[config.mk]
export PLATFORM = asap7
export DESIGN_NAME = call_stack_ctrl
export DESIGN_NICKNAME = d
export VERILOG_FILES = /design/src/rtl/call_stack_ctrl_pkg.sv /design/src/rtl/call_stack_ctrl.sv
export SDC_FILE = /design/constraint.sdc
export NUM_CORES = 1
export LEC_CHECK = 0
export ABC_AREA = 1
export BUFFER_PORTS_ARGS = -buffer_cell BUFx2_ASAP7_75t_R
export CELL_PAD_IN_SITES_DETAIL_PLACEMENT = 1
export CELL_PAD_IN_SITES_GLOBAL_PLACEMENT = 1
export CORE_UTILIZATION = 43
export CORNER = BC
export DETAILED_ROUTE_END_ITERATION = 10
export GPL_TIMING_DRIVEN = 0
export PLACE_DENSITY_LB_ADDON = 0.1
export SKIP_CTS_REPAIR_TIMING = 1
export SLEW_MARGIN = 20
export SYNTH_ARGS = -nofsm -noshare
export SYNTH_HDL_FRONTEND = slang
export SYNTH_SLANG_ARGS = --single-unit
[constraint.sdc]
# times in ps, capacitances in fF
create_clock -name clk -period 400 [get_ports clk]
set_input_delay 20 -clock clk [delete_from_list [all_inputs] [get_ports clk]]
set_output_delay 20 -clock clk [all_outputs]
set_load 2 [all_outputs]
[src/rtl/call_stack_ctrl_pkg.sv]
// Shared types and defaults for the CALL/RET stack controller.
// Stack entries live in the regfile, top at r7 growing downward.
package call_stack_ctrl_pkg;

    localparam int unsigned DEPTH_DEF     = 4;
    localparam int unsigned PC_W_DEF      = 8;
    localparam int unsigned DATA_W_DEF    = 32;
    localparam int unsigned DEPTH_W_DEF   = 3;
    localparam int unsigned STACK_TOP_REG = 7;

    typedef enum logic [2:0] {
        IDLE   = 3'd0,
        PUSH   = 3'd1,
        POP    = 3'd2,
        POP_RD = 3'd3,
        REDIR  = 3'd4
    } cs_state_t;

endpackage

[src/rtl/call_stack_ctrl.sv]
// ID-stage CALL/RET controller: drives regfile push/pop, stalls ID,
// and issues a one-cycle PC redirect to fetch.
module call_stack_ctrl
    import call_stack_ctrl_pkg::*;
#(
    parameter int unsigned DEPTH   = DEPTH_DEF,
    parameter int unsigned PC_W    = PC_W_DEF,
    parameter int unsigned DATA_W  = DATA_W_DEF,
    parameter int unsigned DEPTH_W = DEPTH_W_DEF
) (
    input  logic               clk,
    input  logic               reset,
    input  logic               id_call,
    input  logic               id_ret,
    input  logic [PC_W-1:0]    id_pc,
    input  logic [PC_W-1:0]    id_target,
    input  logic               wb_regwrite,
    input  logic [DATA_W-1:0]  rd1,
    output logic               push,
    output logic               pop,
    output logic [PC_W-1:0]    stack_pc,
    output logic               stall,
    output logic               pc_redirect,
    output logic [PC_W-1:0]    redirect_pc,
    output logic [DEPTH_W-1:0] depth,
    output logic               overflow,
    output logic               underflow,
    output logic               proto_err
);

    localparam logic [DEPTH_W-1:0] DMAX = DEPTH_W'(DEPTH);

    cs_state_t          r_state;
    logic               r_push;
    logic               r_pop;
    logic               r_stall;
    logic               r_redirect;
    logic [PC_W-1:0]    r_stack_pc;
    logic [PC_W-1:0]    r_target;
    logic [PC_W-1:0]    r_redirect_pc;
    logic [DEPTH_W-1:0] r_depth;
    logic               r_overflow;
    logic               r_underflow;
    logic               r_proto_err;

    // Upper rd1 bits carry no return-address information.
    logic w_rd1_hi_unused;
    assign w_rd1_hi_unused = ^rd1[DATA_W-1:PC_W];

    always_ff @(posedge clk or posedge reset) begin
        if (reset) begin
            r_state       <= IDLE;
            r_push        <= 1'b0;
            r_pop         <= 1'b0;
            r_stall       <= 1'b0;
            r_redirect    <= 1'b0;
            r_stack_pc    <= '0;
            r_target      <= '0;
            r_redirect_pc <= '0;
            r_depth       <= '0;
            r_overflow    <= 1'b0;
            r_underflow   <= 1'b0;
            r_proto_err   <= 1'b0;
        end else begin
            unique case (r_state)
                IDLE: begin
                    if (id_call && id_ret)
                        r_proto_err <= 1'b1;
                    if (id_call) begin
                        if (r_depth < DMAX) begin
                            r_stack_pc <= id_pc;
                            r_target   <= id_target;
                            r_push     <= 1'b1;
                            r_stall    <= 1'b1;
                            r_state    <= PUSH;
                        end else begin
                            r_overflow <= 1'b1;
                        end
                    end else if (id_ret) begin
                        if (r_depth != '0) begin
                            r_pop   <= 1'b1;
                            r_stall <= 1'b1;
                            r_state <= POP;
                        end else begin
                            r_underflow <= 1'b1;
                        end
                    end
                end
                // Regfile ignores push/pop while writeback owns the port.
                PUSH: begin
                    if (!wb_regwrite) begin
                        r_push        <= 1'b0;
                        if (r_depth < DMAX)
                            r_depth <= r_depth + 1'b1;
                        r_redirect_pc <= r_target;
                        r_redirect    <= 1'b1;
                        r_state       <= REDIR;
                    end
                end
                POP: begin
                    if (!wb_regwrite) begin
                        r_pop   <= 1'b0;
                        if (r_depth != '0)
                            r_depth <= r_depth - 1'b1;
                        r_state <= POP_RD;
                    end
                end
                POP_RD: begin
                    r_redirect_pc <= rd1[PC_W-1:0];
                    r_redirect    <= 1'b1;
                    r_state       <= REDIR;
                end
                REDIR: begin
                    r_redirect <= 1'b0;
                    r_stall    <= 1'b0;
                    r_state    <= IDLE;
                end
                default: begin
                    r_push     <= 1'b0;
                    r_pop      <= 1'b0;
                    r_redirect <= 1'b0;
                    r_stall    <= 1'b0;
                    r_state    <= IDLE;
                end
            endcase
        end
    end

    assign push        = r_push;
    assign pop         = r_pop;
    assign stack_pc    = r_stack_pc;
    assign stall       = r_stall;
    assign pc_redirect = r_redirect;
    assign redirect_pc = r_redirect_pc;
    assign depth       = r_depth;
    assign overflow    = r_overflow;
    assign underflow   = r_underflow;
    assign proto_err   = r_proto_err;

endmodule

[asap7_excerpts/config.mk]
# From asap7/config.mk (excerpt)
# The design's config.mk overrides what is set with ?=.
export DONT_USE_CELLS          = *x1p*_ASAP7* *xp*_ASAP7*
export DONT_USE_CELLS          += SDF* ICG*
export MIN_ROUTING_LAYER       ?= M2
export MIN_CLK_ROUTING_LAYER   ?= M4
export MAX_ROUTING_LAYER       ?= M7
[asap7_excerpts/tech.lef]
# From asap7/lef/asap7_tech_1x_201209.lef (excerpt)
LAYER M1
  TYPE ROUTING ;
  DIRECTION VERTICAL ;
  PITCH 0.036 ;
  WIDTH 0.018 ;
END M1
LAYER M2
  TYPE ROUTING ;
  DIRECTION HORIZONTAL ;
  WIDTH 0.018 ;
  PITCH 0.045 0.036 ;
END M2
LAYER M3
  TYPE ROUTING ;
  DIRECTION VERTICAL ;
  PITCH 0.036 ;
  WIDTH 0.018 ;
END M3
LAYER M4
  TYPE ROUTING ;
  DIRECTION HORIZONTAL ;
  PITCH 0.048 ;
  WIDTH 0.024 ;
END M4
LAYER M5
  TYPE ROUTING ;
  DIRECTION VERTICAL ;
  PITCH 0.048 ;
  WIDTH 0.024 ;
END M5
LAYER M6
  TYPE ROUTING ;
  DIRECTION HORIZONTAL ;
  PITCH 0.064 ;
  WIDTH 0.032 ;
END M6
LAYER M7
  TYPE ROUTING ;
  DIRECTION VERTICAL ;
  PITCH 0.064 ;
  WIDTH 0.032 ;
  TYPE ROUTING ;
  DIRECTION VERTICAL ;
END M7
# From asap7/lef/asap7sc7p5t_28_R_1x_220121a.lef (excerpt)
SITE asap7sc7p5t
  CLASS CORE ;
  SIZE 0.054 BY 0.270 ;
END asap7sc7p5t
[asap7_excerpts/setRC.tcl]
# From asap7/setRC.tcl (excerpt)
# Resistance in kohm and capacitance in fF, per um of wire. Final timing uses extracted values instead.
set_layer_rc -layer M2 -resistance 4.62311E-02 -capacitance 1.84542E-01
set_layer_rc -layer M3 -resistance 3.63251E-02 -capacitance 1.53955E-01
set_layer_rc -layer M4 -resistance 2.03083E-02 -capacitance 1.89434E-01
set_layer_rc -layer M5 -resistance 1.93005E-02 -capacitance 1.71593E-01
set_layer_rc -layer M6 -resistance 1.18619E-02 -capacitance 1.76146E-01
set_layer_rc -layer M7 -resistance 1.25311E-02 -capacitance 1.47030E-01
set_wire_rc -signal -resistance 3.23151E-02 -capacitance 1.73323E-01
set_wire_rc -clock -resistance 5.13971E-02 -capacitance 1.44549E-01
[asap7_excerpts/cells.lib]
/* An excerpt, not the whole library; the values are those that the flow read. It holds, for a
   selection of cell families, the type with the most instances after synthesis (run 1). Some cells
   of the worst setup path after synthesis (run 1) are included. Some of that path's arcs have their
   delay table, with only the index points near the path's slews and loads. The other tables are
   samples, cut to their first index points. Units and nominal conditions, the same in each file,
   are given once. Everything else is left out. */
/* asap7/lib/NLDM/asap7sc7p5t_INVBUF_RVT_FF_nldm_220122.lib.gz */
library (asap7sc7p5t_INVBUF_RVT_FF_nldm_211120) {
  delay_model : table_lookup;
  capacitive_load_unit (1,ff);
  leakage_power_unit : "1pW";
  time_unit : "1ps";
  voltage_unit : "1V";
  input_threshold_pct_fall : 50;
  input_threshold_pct_rise : 50;
  nom_temperature : 0;
  nom_voltage : 0.77;
  output_threshold_pct_fall : 50;
  output_threshold_pct_rise : 50;
  slew_lower_threshold_pct_fall : 10;
  slew_lower_threshold_pct_rise : 10;
  slew_upper_threshold_pct_fall : 90;
  slew_upper_threshold_pct_rise : 90;
  operating_conditions (PVT_0P77V_0C) {
    process : 1;
    temperature : 0;
    voltage : 0.77;
  }
  cell (INVx1_ASAP7_75t_R) {
    area : 0.04374;
    leakage_power () {
      value : 32.6162;
    }
    pin (Y) {
      direction : output;
      function : "!A";
    }
    pin (A) {
      direction : input;
      capacitance : 0.683716;
      rise_capacitance : 0.683678;
      fall_capacitance : 0.683716;
    }
  }
}
/* asap7/lib/NLDM/asap7sc7p5t_OA_RVT_FF_nldm_211120.lib.gz */
library (asap7sc7p5t_OA_RVT_FF_nldm_211120) {
  lu_table_template (delay_template_7x7_x1) {
    variable_1 : input_net_transition;
    variable_2 : total_output_net_capacitance;
  }
  cell (OAI21x1_ASAP7_75t_R) {
    area : 0.11664;
    pin (Y) {
      direction : output;
      function : "(!A1 * !A2) + (!B)";
      timing () {
        related_pin : "A1";
        timing_sense : negative_unate;
        timing_type : combinational;
        cell_rise (delay_template_7x7_x1) {
          index_1 ("5, 10, 20");
          index_2 ("0.72, 1.44");
          values ( \
            "7.6241, 9.54004", \
            "9.12952, 11.0154", \
            "11.6419, 13.9745" \
          );
        }
      }
    }
    pin (A1) {
      direction : input;
      capacitance : 1.23921;
      rise_capacitance : 1.23921;
      fall_capacitance : 1.22492;
    }
    pin (A2) {
      direction : input;
      capacitance : 1.07892;
      rise_capacitance : 1.07761;
      fall_capacitance : 1.07892;
    }
    pin (B) {
      direction : input;
      capacitance : 1.37889;
      rise_capacitance : 1.37827;
      fall_capacitance : 1.37889;
    }
  }
}
/* asap7/lib/NLDM/asap7sc7p5t_SIMPLE_RVT_FF_nldm_211120.lib.gz */
library (asap7sc7p5t_SIMPLE_RVT_FF_nldm_250407) {
  lu_table_template (delay_template_7x7) {
    variable_1 : input_net_transition;
    variable_2 : total_output_net_capacitance;
  }
  cell (NAND2x1_ASAP7_75t_R) {
    area : 0.08748;
    pin (Y) {
      direction : output;
      function : "(!A) + (!B)";
      timing () {
        related_pin : "A";
        timing_sense : negative_unate;
        timing_type : combinational;
        cell_fall (delay_template_7x7) {
          index_1 ("10, 20, 40");
          index_2 ("0.72, 1.44");
          values ( \
            "6.52672, 8.19198", \
            "7.63134, 9.55224", \
            "8.94421, 11.3913" \
          );
        }
      }
      timing () {
        related_pin : "B";
        timing_sense : negative_unate;
        timing_type : combinational;
        cell_fall (delay_template_7x7) {
          index_1 ("10, 20");
          index_2 ("0.72, 1.44, 2.88");
          values ( \
            "6.2146, 8.04685, 11.0664", \
            "7.52647, 9.95867, 13.8238" \
          );
        }
      }
    }
    pin (A) {
      direction : input;
      capacitance : 1.07898;
      rise_capacitance : 1.07898;
      fall_capacitance : 1.04531;
    }
    pin (B) {
      direction : input;
      capacitance : 1.08055;
      rise_capacitance : 1.07894;
      fall_capacitance : 1.08055;
    }
  }
  cell (NAND2x2_ASAP7_75t_R) {
    area : 0.1458;
    pin (Y) {
      direction : output;
      function : "(!A) + (!B)";
      timing () {
        related_pin : "B";
        timing_sense : negative_unate;
        timing_type : combinational;
        cell_rise (delay_template_7x7) {
          index_1 ("40, 80");
          index_2 ("1.44, 2.88, 5.76");
          values ( \
            "13.4707, 17.103, 22.9483", \
            "18.4065, 23.1983, 30.8732" \
          );
        }
      }
    }
    pin (A) {
      direction : input;
      capacitance : 2.09909;
      rise_capacitance : 2.09909;
      fall_capacitance : 2.03619;
    }
    pin (B) {
      direction : input;
      capacitance : 2.22176;
      rise_capacitance : 2.21795;
      fall_capacitance : 2.22176;
    }
  }
  cell (NOR2x1_ASAP7_75t_R) {
    area : 0.08748;
    cell_leakage_power : 45.8729;
    leakage_power () {
      value : 45.8729;
    }
    pin (Y) {
      direction : output;
      function : "(!A * !B)";
      timing () {
        related_pin : "B";
        timing_sense : negative_unate;
        timing_type : combinational;
        cell_rise (delay_template_7x7) {
          index_1 ("10, 20, 40");
          index_2 ("0.72, 1.44, 2.88");
          values ( \
            "7.35075, 9.4301, 13.2457", \
            "9.11875, 11.9025, 16.3684", \
            "11.4874, 15.1058, 20.9371" \
          );
        }
        cell_fall (delay_template_7x7) {
          index_1 ("10, 20, 40");
          index_2 ("2.88, 5.76");
          values ( \
            "12.5792, 19.3799", \
            "15.6103, 22.5113", \
            "20.0074, 28.5541" \
          );
        }
      }
    }
    pin (A) {
      direction : input;
      capacitance : 1.08944;
      rise_capacitance : 1.05275;
      fall_capacitance : 1.08944;
    }
    pin (B) {
      direction : input;
      capacitance : 1.10419;
      rise_capacitance : 1.10419;
      fall_capacitance : 1.10223;
    }
  }
}
/* asap7/lib/NLDM/asap7sc7p5t_SEQ_RVT_FF_nldm_220123.lib */
library (asap7sc7p5t_SEQ_RVT_FF_nldm_220123) {
  lu_table_template (delay_template_7x7) {
    variable_1 : input_net_transition;
    variable_2 : total_output_net_capacitance;
  }
  power_lut_template (passive_power_template_7x1) {
    variable_1 : input_transition_time;
  }
  cell (DFFASRHQNx1_ASAP7_75t_R) {
    area : 0.37908;
    leakage_power () {
      value : 190.671;
    }
    pin (QN) {
      direction : output;
      function : "IQN";
      timing () {
        related_pin : "CLK";
        timing_sense : non_unate;
        timing_type : rising_edge;
        cell_fall (delay_template_7x7) {
          index_1 ("5, 10, 20");
          index_2 ("5.76, 11.52");
          values ( \
            "56.3899, 71.9257", \
            "57.9249, 73.4601", \
            "60.73, 76.2625" \
          );
        }
      }
    }
    pin (CLK) {
      direction : input;
      capacitance : 0.503152;
      rise_capacitance : 0.503152;
      fall_capacitance : 0.502958;
      internal_power () {
        when : "(!D * !RESETN * !SETN * !QN)";
        rise_power (passive_power_template_7x1) {
          index_1 ("5, 10");
          values ( \
            "0.3345, 0.32966" \
          );
        }
      }
    }
    pin (D) {
      direction : input;
      capacitance : 0.623429;
      rise_capacitance : 0.623429;
      fall_capacitance : 0.620511;
    }
    pin (RESETN) {
      direction : input;
      capacitance : 0.802909;
      rise_capacitance : 0.802909;
      fall_capacitance : 0.800303;
    }
    pin (SETN) {
      direction : input;
      capacitance : 1.16446;
      rise_capacitance : 1.16211;
      fall_capacitance : 1.16446;
    }
    ff (IQN,IQNN) {
      clear : "!SETN";
      clocked_on : "CLK";
      next_state : "!D";
      preset : "!RESETN";
    }
  }
}
[The excerpt's cells in the synthesized netlist (run 1)]
Instances and area
  DFFASRHQNx1: number 37, area of all instances 14.026 sq um
  INVx1: number 30, area of all instances 1.312 sq um
  NOR2x1: number 27, area of all instances 2.362 sq um
  NAND2x1: number 19, area of all instances 1.662 sq um
  OAI21x1: number 7, area of all instances 0.816 sq um
  NAND2x2: number 5, area of all instances 0.729 sq um
  other types (23): number 83, area of all instances 8.996 sq um
  all cells: number 208, area of all instances 29.904 sq um

[Cell delays on the worst setup path before layout (run 1)]
Ideal clock, no wire load.
Start of the path
  path kind: flip-flop to flip-flop
  clock arrival at the launching flip-flop: 0.0 ps
Arc by arc
  DFFASRHQNx1: timing arc CLK to QN, transitions rise to fall, slew at the input 0.0 ps, output load 8.04 fF, arc delay 61.0 ps, arrival at the output 61.0 ps
  NAND2x2: timing arc A to Y, transitions fall to rise, slew at the input 50.9 ps, output load 4.58 fF, arc delay 24.9 ps, arrival at the output 85.9 ps
  NOR2x1: timing arc B to Y, transitions rise to fall, slew at the input 28.3 ps, output load 5.39 fF, arc delay 24.0 ps, arrival at the output 109.9 ps
  NAND2x2: timing arc B to Y, transitions fall to rise, slew at the input 40.6 ps, output load 2.46 fF, arc delay 16.1 ps, arrival at the output 126.1 ps
  NAND2x1: timing arc A to Y, transitions rise to fall, slew at the input 18.3 ps, output load 1.10 fF, arc delay 8.4 ps, arrival at the output 134.5 ps
  NOR2x1: timing arc B to Y, transitions fall to rise, slew at the input 12.7 ps, output load 2.17 fF, arc delay 12.1 ps, arrival at the output 146.6 ps
  NAND2x1: timing arc B to Y, transitions rise to fall, slew at the input 18.2 ps, output load 2.45 fF, arc delay 12.2 ps, arrival at the output 158.8 ps
  OAI21x1: timing arc A1 to Y, transitions fall to rise, slew at the input 16.3 ps, output load 0.62 fF, arc delay 10.4 ps, arrival at the output 169.3 ps
End of the path
  arrival time: 169.3 ps
  required time: 384.9 ps
  path slack: 215.6 ps

==> flow_metrics.tcl, run 1 <==
set metrics [dict create \
    status "completed" \
    leakage_uw 0.0192 \
    fmax_mhz 5050 \
    netlist_area_um2 29.9 \
    cap_viol_max_count 0 \
    final_common_cell "BUFx2" \
    clock-sinks 37 \
    clock_path_buffers 2 \
    synth-seq-cells 37 \
    syn_inst 208 \
    nets 375 \
    final_cells 383 \
    worstPathMaxFanout 5 \
    min_path_type "in -> reg" \
    grt_first_pass_wirelength_um 931 \
    p_per_area_nw_per_um2 22400 \
    clk_latency_ps 39 \
    core_um2 66.9 \
    cts_buffers 5 \
    drive_gt1_share_pct 35.9 \
    avgSynthCellArea_um2 0.144 \
    dr_total_vias 2088 \
    dp_hpwl_um 451 \
    die_y_um 10.3 \
    ios 79 \
    hold_viol 0 \
    drc 0 \
    cp-end-kind "flip-flop" \
    routed_wl_um 587 \
    cts-root-buf "BUFx2" \
    r2r_slack_ps 202 \
    dp_cells 358 \
    initial_utilization_pct 44.7 \
    finClkSkew_ps 3.75 \
    first_pass_iters 2 \
    rsz0062_at_grt "no" \
    yosysWarnings 1 \
    track_usage_pct 6.73 \
    whs_endpoint "r_state[1]$_DFFE_PP0P_" \
    finalMaxSlewViolations 0 \
    maxSlewHeadroom_pct 25.9 \
    crit_arrival_ps 226 \
    period_share_pct 49.5 \
    synth_cell_types 29 \
    ant_nets 0 \
    critPathRequiredTime_ps 428 \
    syn2layout_area_growth_pct 31.4 \
    place_congestion 0.507 \
    rows 30 \
    worst_pin_slew_ps 237 \
    io_buffer_count 54 \
    synth_compound_area_share_pct 18.7 \
    seq_area_frac_synth_pct 46.9 \
    min_period_ps 198 \
    synthSimpleGateAreaFrac_pct 23.7 \
    tritoncts "done" \
    finalPower_uw 882 \
    filler_cell_count 552 \
    min_path_cells 3 \
    multi_input_area_um2 13.0 \
    setup_tns_ps 0 \
    post_drt_wl_per_cell_um 1.53 \
    hold_path.startpoint "id_call" \
    postLayoutCoreUtil_pct 58.7 \
    reg2reg_depth 7 \
    setup_viol 0 \
    clk_pin_slew_ps 24 \
    grt_pass1_vias 2084 \
    path_class "reg -> reg" \
    synth-xor-area-share_pct 1.07 \
    antenna_cells 0 \
    yosys.area_share.adder_pct 0 \
    r2r_end "depth[2]$_DFFE_PP0P_" \
    die_w_um 10.3 \
    fp.dieArea_um2 107 \
    grt_max_degree 38 \
    h-tree-depth 2 \
    synth_comb_area_leader "simple AND/OR/NAND/NOR gates" \
    r2r_start "r_state[0]$_DFFE_PP0P_" \
    grt_overflow 0 \
    ir_worst_vdd_mv 4.33 \
    seq_area_um2 14.0 \
    final_cell_mix "79 x BUFx2, 37 x DFFASRHQNx1, 37 x TIEHIx1" \
    critPathLaunchType "flip-flop" \
    post_drt_via_cell_ratio 5.45 \
    drt_iter0_drc 23 \
]
final cells by class:
cell class / instances / share of cell area, %
sequential: 37 / 35.7
timing repair buffer: 71 / 13.2
tap: 60 / 4.45
tie: 37 / 4.12
buffer: 8 / 2.89
multi-input combinational: 127 / 33.1
inverter: 35 / 4.30
clock buffer: 8 / 2.30
routing by layer:
layer  vias up  global-route usage [%]  wire, um
M7           -                       0         0
M6           0                       0         0
M5           0                    2.69        31
M4          32                    3.07        38
M3          78                    13.5       292
M2        1138                    13.7       225
M1         840                       -         -
critical path: stages, from the launching register on:
cell and delay (ps):
DFFASRHQNx1 69, NAND2x2 26, NOR2x1 26, NAND2x2 18, NAND2x1 9, NOR2x1 13, NAND2x1 14, OAI21x1 12
metrics by stage:
step	hold slack (ps)	setup WS (ps)	instance area, um^2
2_1_floorplan	22.3	216	31.5
3_3_place_gp	36.4	204	37.2
3_5_place_dp	36.6	203	37.2
4_1_cts	-7.53	202	38.1
5_1_grt	-0.137	195	39.3
6_report	1.91	202	39.3
where the power goes:
part	internal, uW	switching [uW]
clock network	53.7	46.0
logic	225	282
registers	235	40.7
total	513	368
worst max path at each step:
stage,start,to,slack [ps],depth (start not counted)
floorplan,r_state[0]$_DFFE_PP0P_,depth[1]$_DFFE_PP0P_,216,7
global placement,r_state[0]$_DFFE_PP0P_,depth[2]$_DFFE_PP0P_,204,7
finish,r_state[0]$_DFFE_PP0P_,depth[2]$_DFFE_PP0P_,202,7
detailed placement,r_state[0]$_DFFE_PP0P_,depth[2]$_DFFE_PP0P_,203,7
CTS,r_state[0]$_DFFE_PP0P_,depth[2]$_DFFE_PP0P_,202,7
global route,r_state[0]$_DFFE_PP0P_,depth[1]$_DFFE_PP0P_,195,7
logic make-up after synthesis:
kind of cell / after synthesis
AND/OR/NAND/NOR: 71
XOR/XNOR: 2
flip-flops: 37
AO/OA/AOI/OAI: 54
other: 1
buffers and inverters: 43
cells in the mapped netlist:
master       count  area (um^2)
NAND2x2          5        0.729
XOR2x2           2        0.321
INVx1           30         1.31
NAND3x2          1        0.292
AO21x1          23         2.01
AND3x1          10        0.875
OA21x2           9        0.919
TIEHIx1          1       0.0437
NOR2x1          27         2.36
BUFx2            2        0.146
BUFx3            2        0.175
OAI22x1          1        0.146
AO21x2           1        0.102
INVx3            2        0.146
AOI211x1         1        0.175
OAI21x1          7        0.816
DFFASRHQNx1     37         14.0
BUFx12f          2        0.525
INVx2            1       0.0583
NAND2x1         19         1.66
AND2x2           3        0.262
AO22x1           1        0.131
BUFx6f           2        0.292
NAND3x1          2        0.321
NOR2x2           2        0.292
AOI21x1         11         1.28
NOR3x1           1        0.160
INVx4            2        0.175
AND2x4           1        0.146
flip-flops by register name, indices dropped and copies added, names as in the netlist:
signal	cells
r_target	8
redirect_pc	8
stack_pc	8
depth	3
r_state	3
overflow	1
pc_redirect	1
pop	1
proto_err	1
push	1
stall	1
underflow	1
No activity file was read; power rests on OpenSTA's default activity.
==> run 2: changes to the inputs <==
--- a/config.mk
+++ b/config.mk
@@ -9,7 +9,7 @@
 export BUFFER_PORTS_ARGS = -buffer_cell BUFx2_ASAP7_75t_R
 export CELL_PAD_IN_SITES_DETAIL_PLACEMENT = 1
 export CELL_PAD_IN_SITES_GLOBAL_PLACEMENT = 1
-export CORE_UTILIZATION = 43
+export CORE_UTILIZATION = 36
 export CORNER = BC
 export DETAILED_ROUTE_END_ITERATION = 10
 export GPL_TIMING_DRIVEN = 0
==> constraint.sdc (replaced) <==
# times in ps, capacitances in fF
create_clock -name clk -period 180 [get_ports clk]
set_input_delay 9 -clock clk [delete_from_list [all_inputs] [get_ports clk]]
set_output_delay 9 -clock clk [all_outputs]
set_load 2 [all_outputs]
==> flow_metrics.tcl, run 2 (same netlist as run 1, synthesis figures left out) <==
set metrics [dict create \
    ios 79 \
    finClkSkew_ps 3.02 \
    rows 33 \
    period_share_pct 97.7 \
    drt_iter0_drc 35 \
    first_pass_iters 2 \
    grt_max_degree 38 \
    startpoint "r_state[0]$_DFFE_PP0P_" \
    h-tree-depth 2 \
    leakage_uw 0.0218 \
    antenna_cells 0 \
    ant_nets 0 \
    holdWs_ps 1.07 \
    setup_slack_ps 4.20 \
    setup_viol 0 \
    critPathRequiredTime_ps 207 \
    crit_arrival_ps 203 \
    die_w_um 11.1 \
    setup_tns_ps 0 \
    dp_cells 364 \
    cap_viol_max_count 0 \
    path_class "reg -> reg" \
    finalMaxSlewViolations 0 \
    ir_worst_vdd_mv 9.70 \
    fmax_mhz 5690 \
    worstPathMaxFanout 10 \
    place_ws_ps -19.4 \
    final_cell_mix "105 x BUFx2, 37 x DFFASRHQNx1, 37 x TIEHIx1" \
    final_common_cell "BUFx2" \
    p_per_area_nw_per_um2 47000 \
    clock-sinks 37 \
    drc 0 \
    hold_viol 0 \
    r2r_start "r_state[0]$_DFFE_PP0P_" \
    io_buffer_count 54 \
    dp_hpwl_um 450 \
    post_drt_wl_per_cell_um 1.48 \
    min_period_ps 176 \
    dr_total_vias 2309 \
    grt_first_pass_wirelength_um 954 \
    core_um2 80.8 \
    nets 415 \
    grt_pass1_vias 2055 \
    hold_path.startpoint "id_pc[6]" \
    initial_utilization_pct 37.0 \
    p_clk_share_pct 8.6 \
    tritoncts "done" \
    cts_buffers 5 \
    maxSlewHeadroom_pct 27.8 \
    critPathLaunchType "flip-flop" \
    min_path_type "in -> reg" \
    clock_path_buffers 2 \
    intPower_uw 1160 \
    routed_wl_um 633 \
    status "completed" \
    grt_overflow 0 \
    die_y_um 11.1 \
    syn2layout_area_growth_pct 42.7 \
    cp-end-kind "flip-flop" \
    finalPower_uw 2010 \
    final_cells 428 \
    wl_m4_um 39 \
    fp.dieArea_um2 124 \
    place_congestion 0.550 \
    clk_pin_slew_ps 26 \
    track_usage_pct 6.06 \
    drt-m2-wl_um 261 \
    route.m3.wl_um 308 \
    comb_power_share_pct 62.0 \
    swShare_pct 42.3 \
    clk_latency_ps 38 \
    cts-root-buf "BUFx2" \
    worst_pin_slew_ps 231 \
    post_drt_via_cell_ratio 5.39 \
    power.switching_uw 848 \
    drive_gt1_share_pct 43.4 \
    power_frac_seq_pct 29.4 \
]
==> run 2: cell count changes in the layout (fill, tap and decap cells not counted), moves of 2 or more <==
cell,change
BUFx12,-2
INVx4,+2
BUFx6f,+2
BUFx3,+10
BUFx2,+26
==> run 2: power by group through the flow <==
stage               logic (uW)  registers, uW  clock network, uW
floorplan                  931            615                  0
global placement          1120            624                  0
detailed placement        1130            626                  0
CTS                       1130            616                177
global route              1310            599                184
finish                    1240            591                173
==> run 2: area by class of cell <==
type | instances | area, um^2
fillers | 623 | 38.2
repair buffers | 111 | 8.38
clock buffers | 6 | 0.539
tie cells | 37 | 1.62
plain buffers | 8 | 1.18
clock inverters | 1 | 0.0875
well taps | 66 | 1.92
multi-input cells | 127 | 13.2
flip-flops and latches | 37 | 14.0
inverters | 35 | 1.71
==> run 2: worst paths after layout <==
kind                                           end  slack (ps)  cells after the start
max reg2reg                pc_redirect$_DFFE_PP0P_           4                      9
min in group asynchronous  stack_pc[1]$_DFFE_PP0P_          26                      2
max in group asynchronous   r_state[1]$_DFFE_PP0P_         118                      2
min reg2reg                      stall$_DFFE_PP0P_          38                      1
min                        stack_pc[6]$_DFFE_PP0P_           1                      4
max                        pc_redirect$_DFFE_PP0P_           4                      9
==> run 2: critical path, stage by stage (launching register included) <==
cell         delay, ps
DFFASRHQNx1         45
BUFx6f              18
INVx4                7
NAND3x2             15
INVx4                9
NAND2x2             11
AND2x4              16
BUFx12f             14
BUFx12f             15
AO21x2              13
==> run 2: through the flow <==
stage | utilization, % | cell area (um^2)
floorplan | - | 31.5
global placement | 46.3 | 37.4
detailed placement | 46.3 | 37.4
CTS | 47.0 | 38.0
global route | 52.8 | 42.7
finish | 52.8 | 42.7
==> run 2: layer usage <==
metal / global-route usage (%) / part of all wire [%] / up-vias
M2: 13.2 / 41 / 1279
M4: 2.84 / 6.2 / 29
M7: 0 / 0 / -
M1: - / - / 918
M3: 11.6 / 49 / 83
M5: 2.10 / 3.8 / 0
M6: 0 / 0 / 0
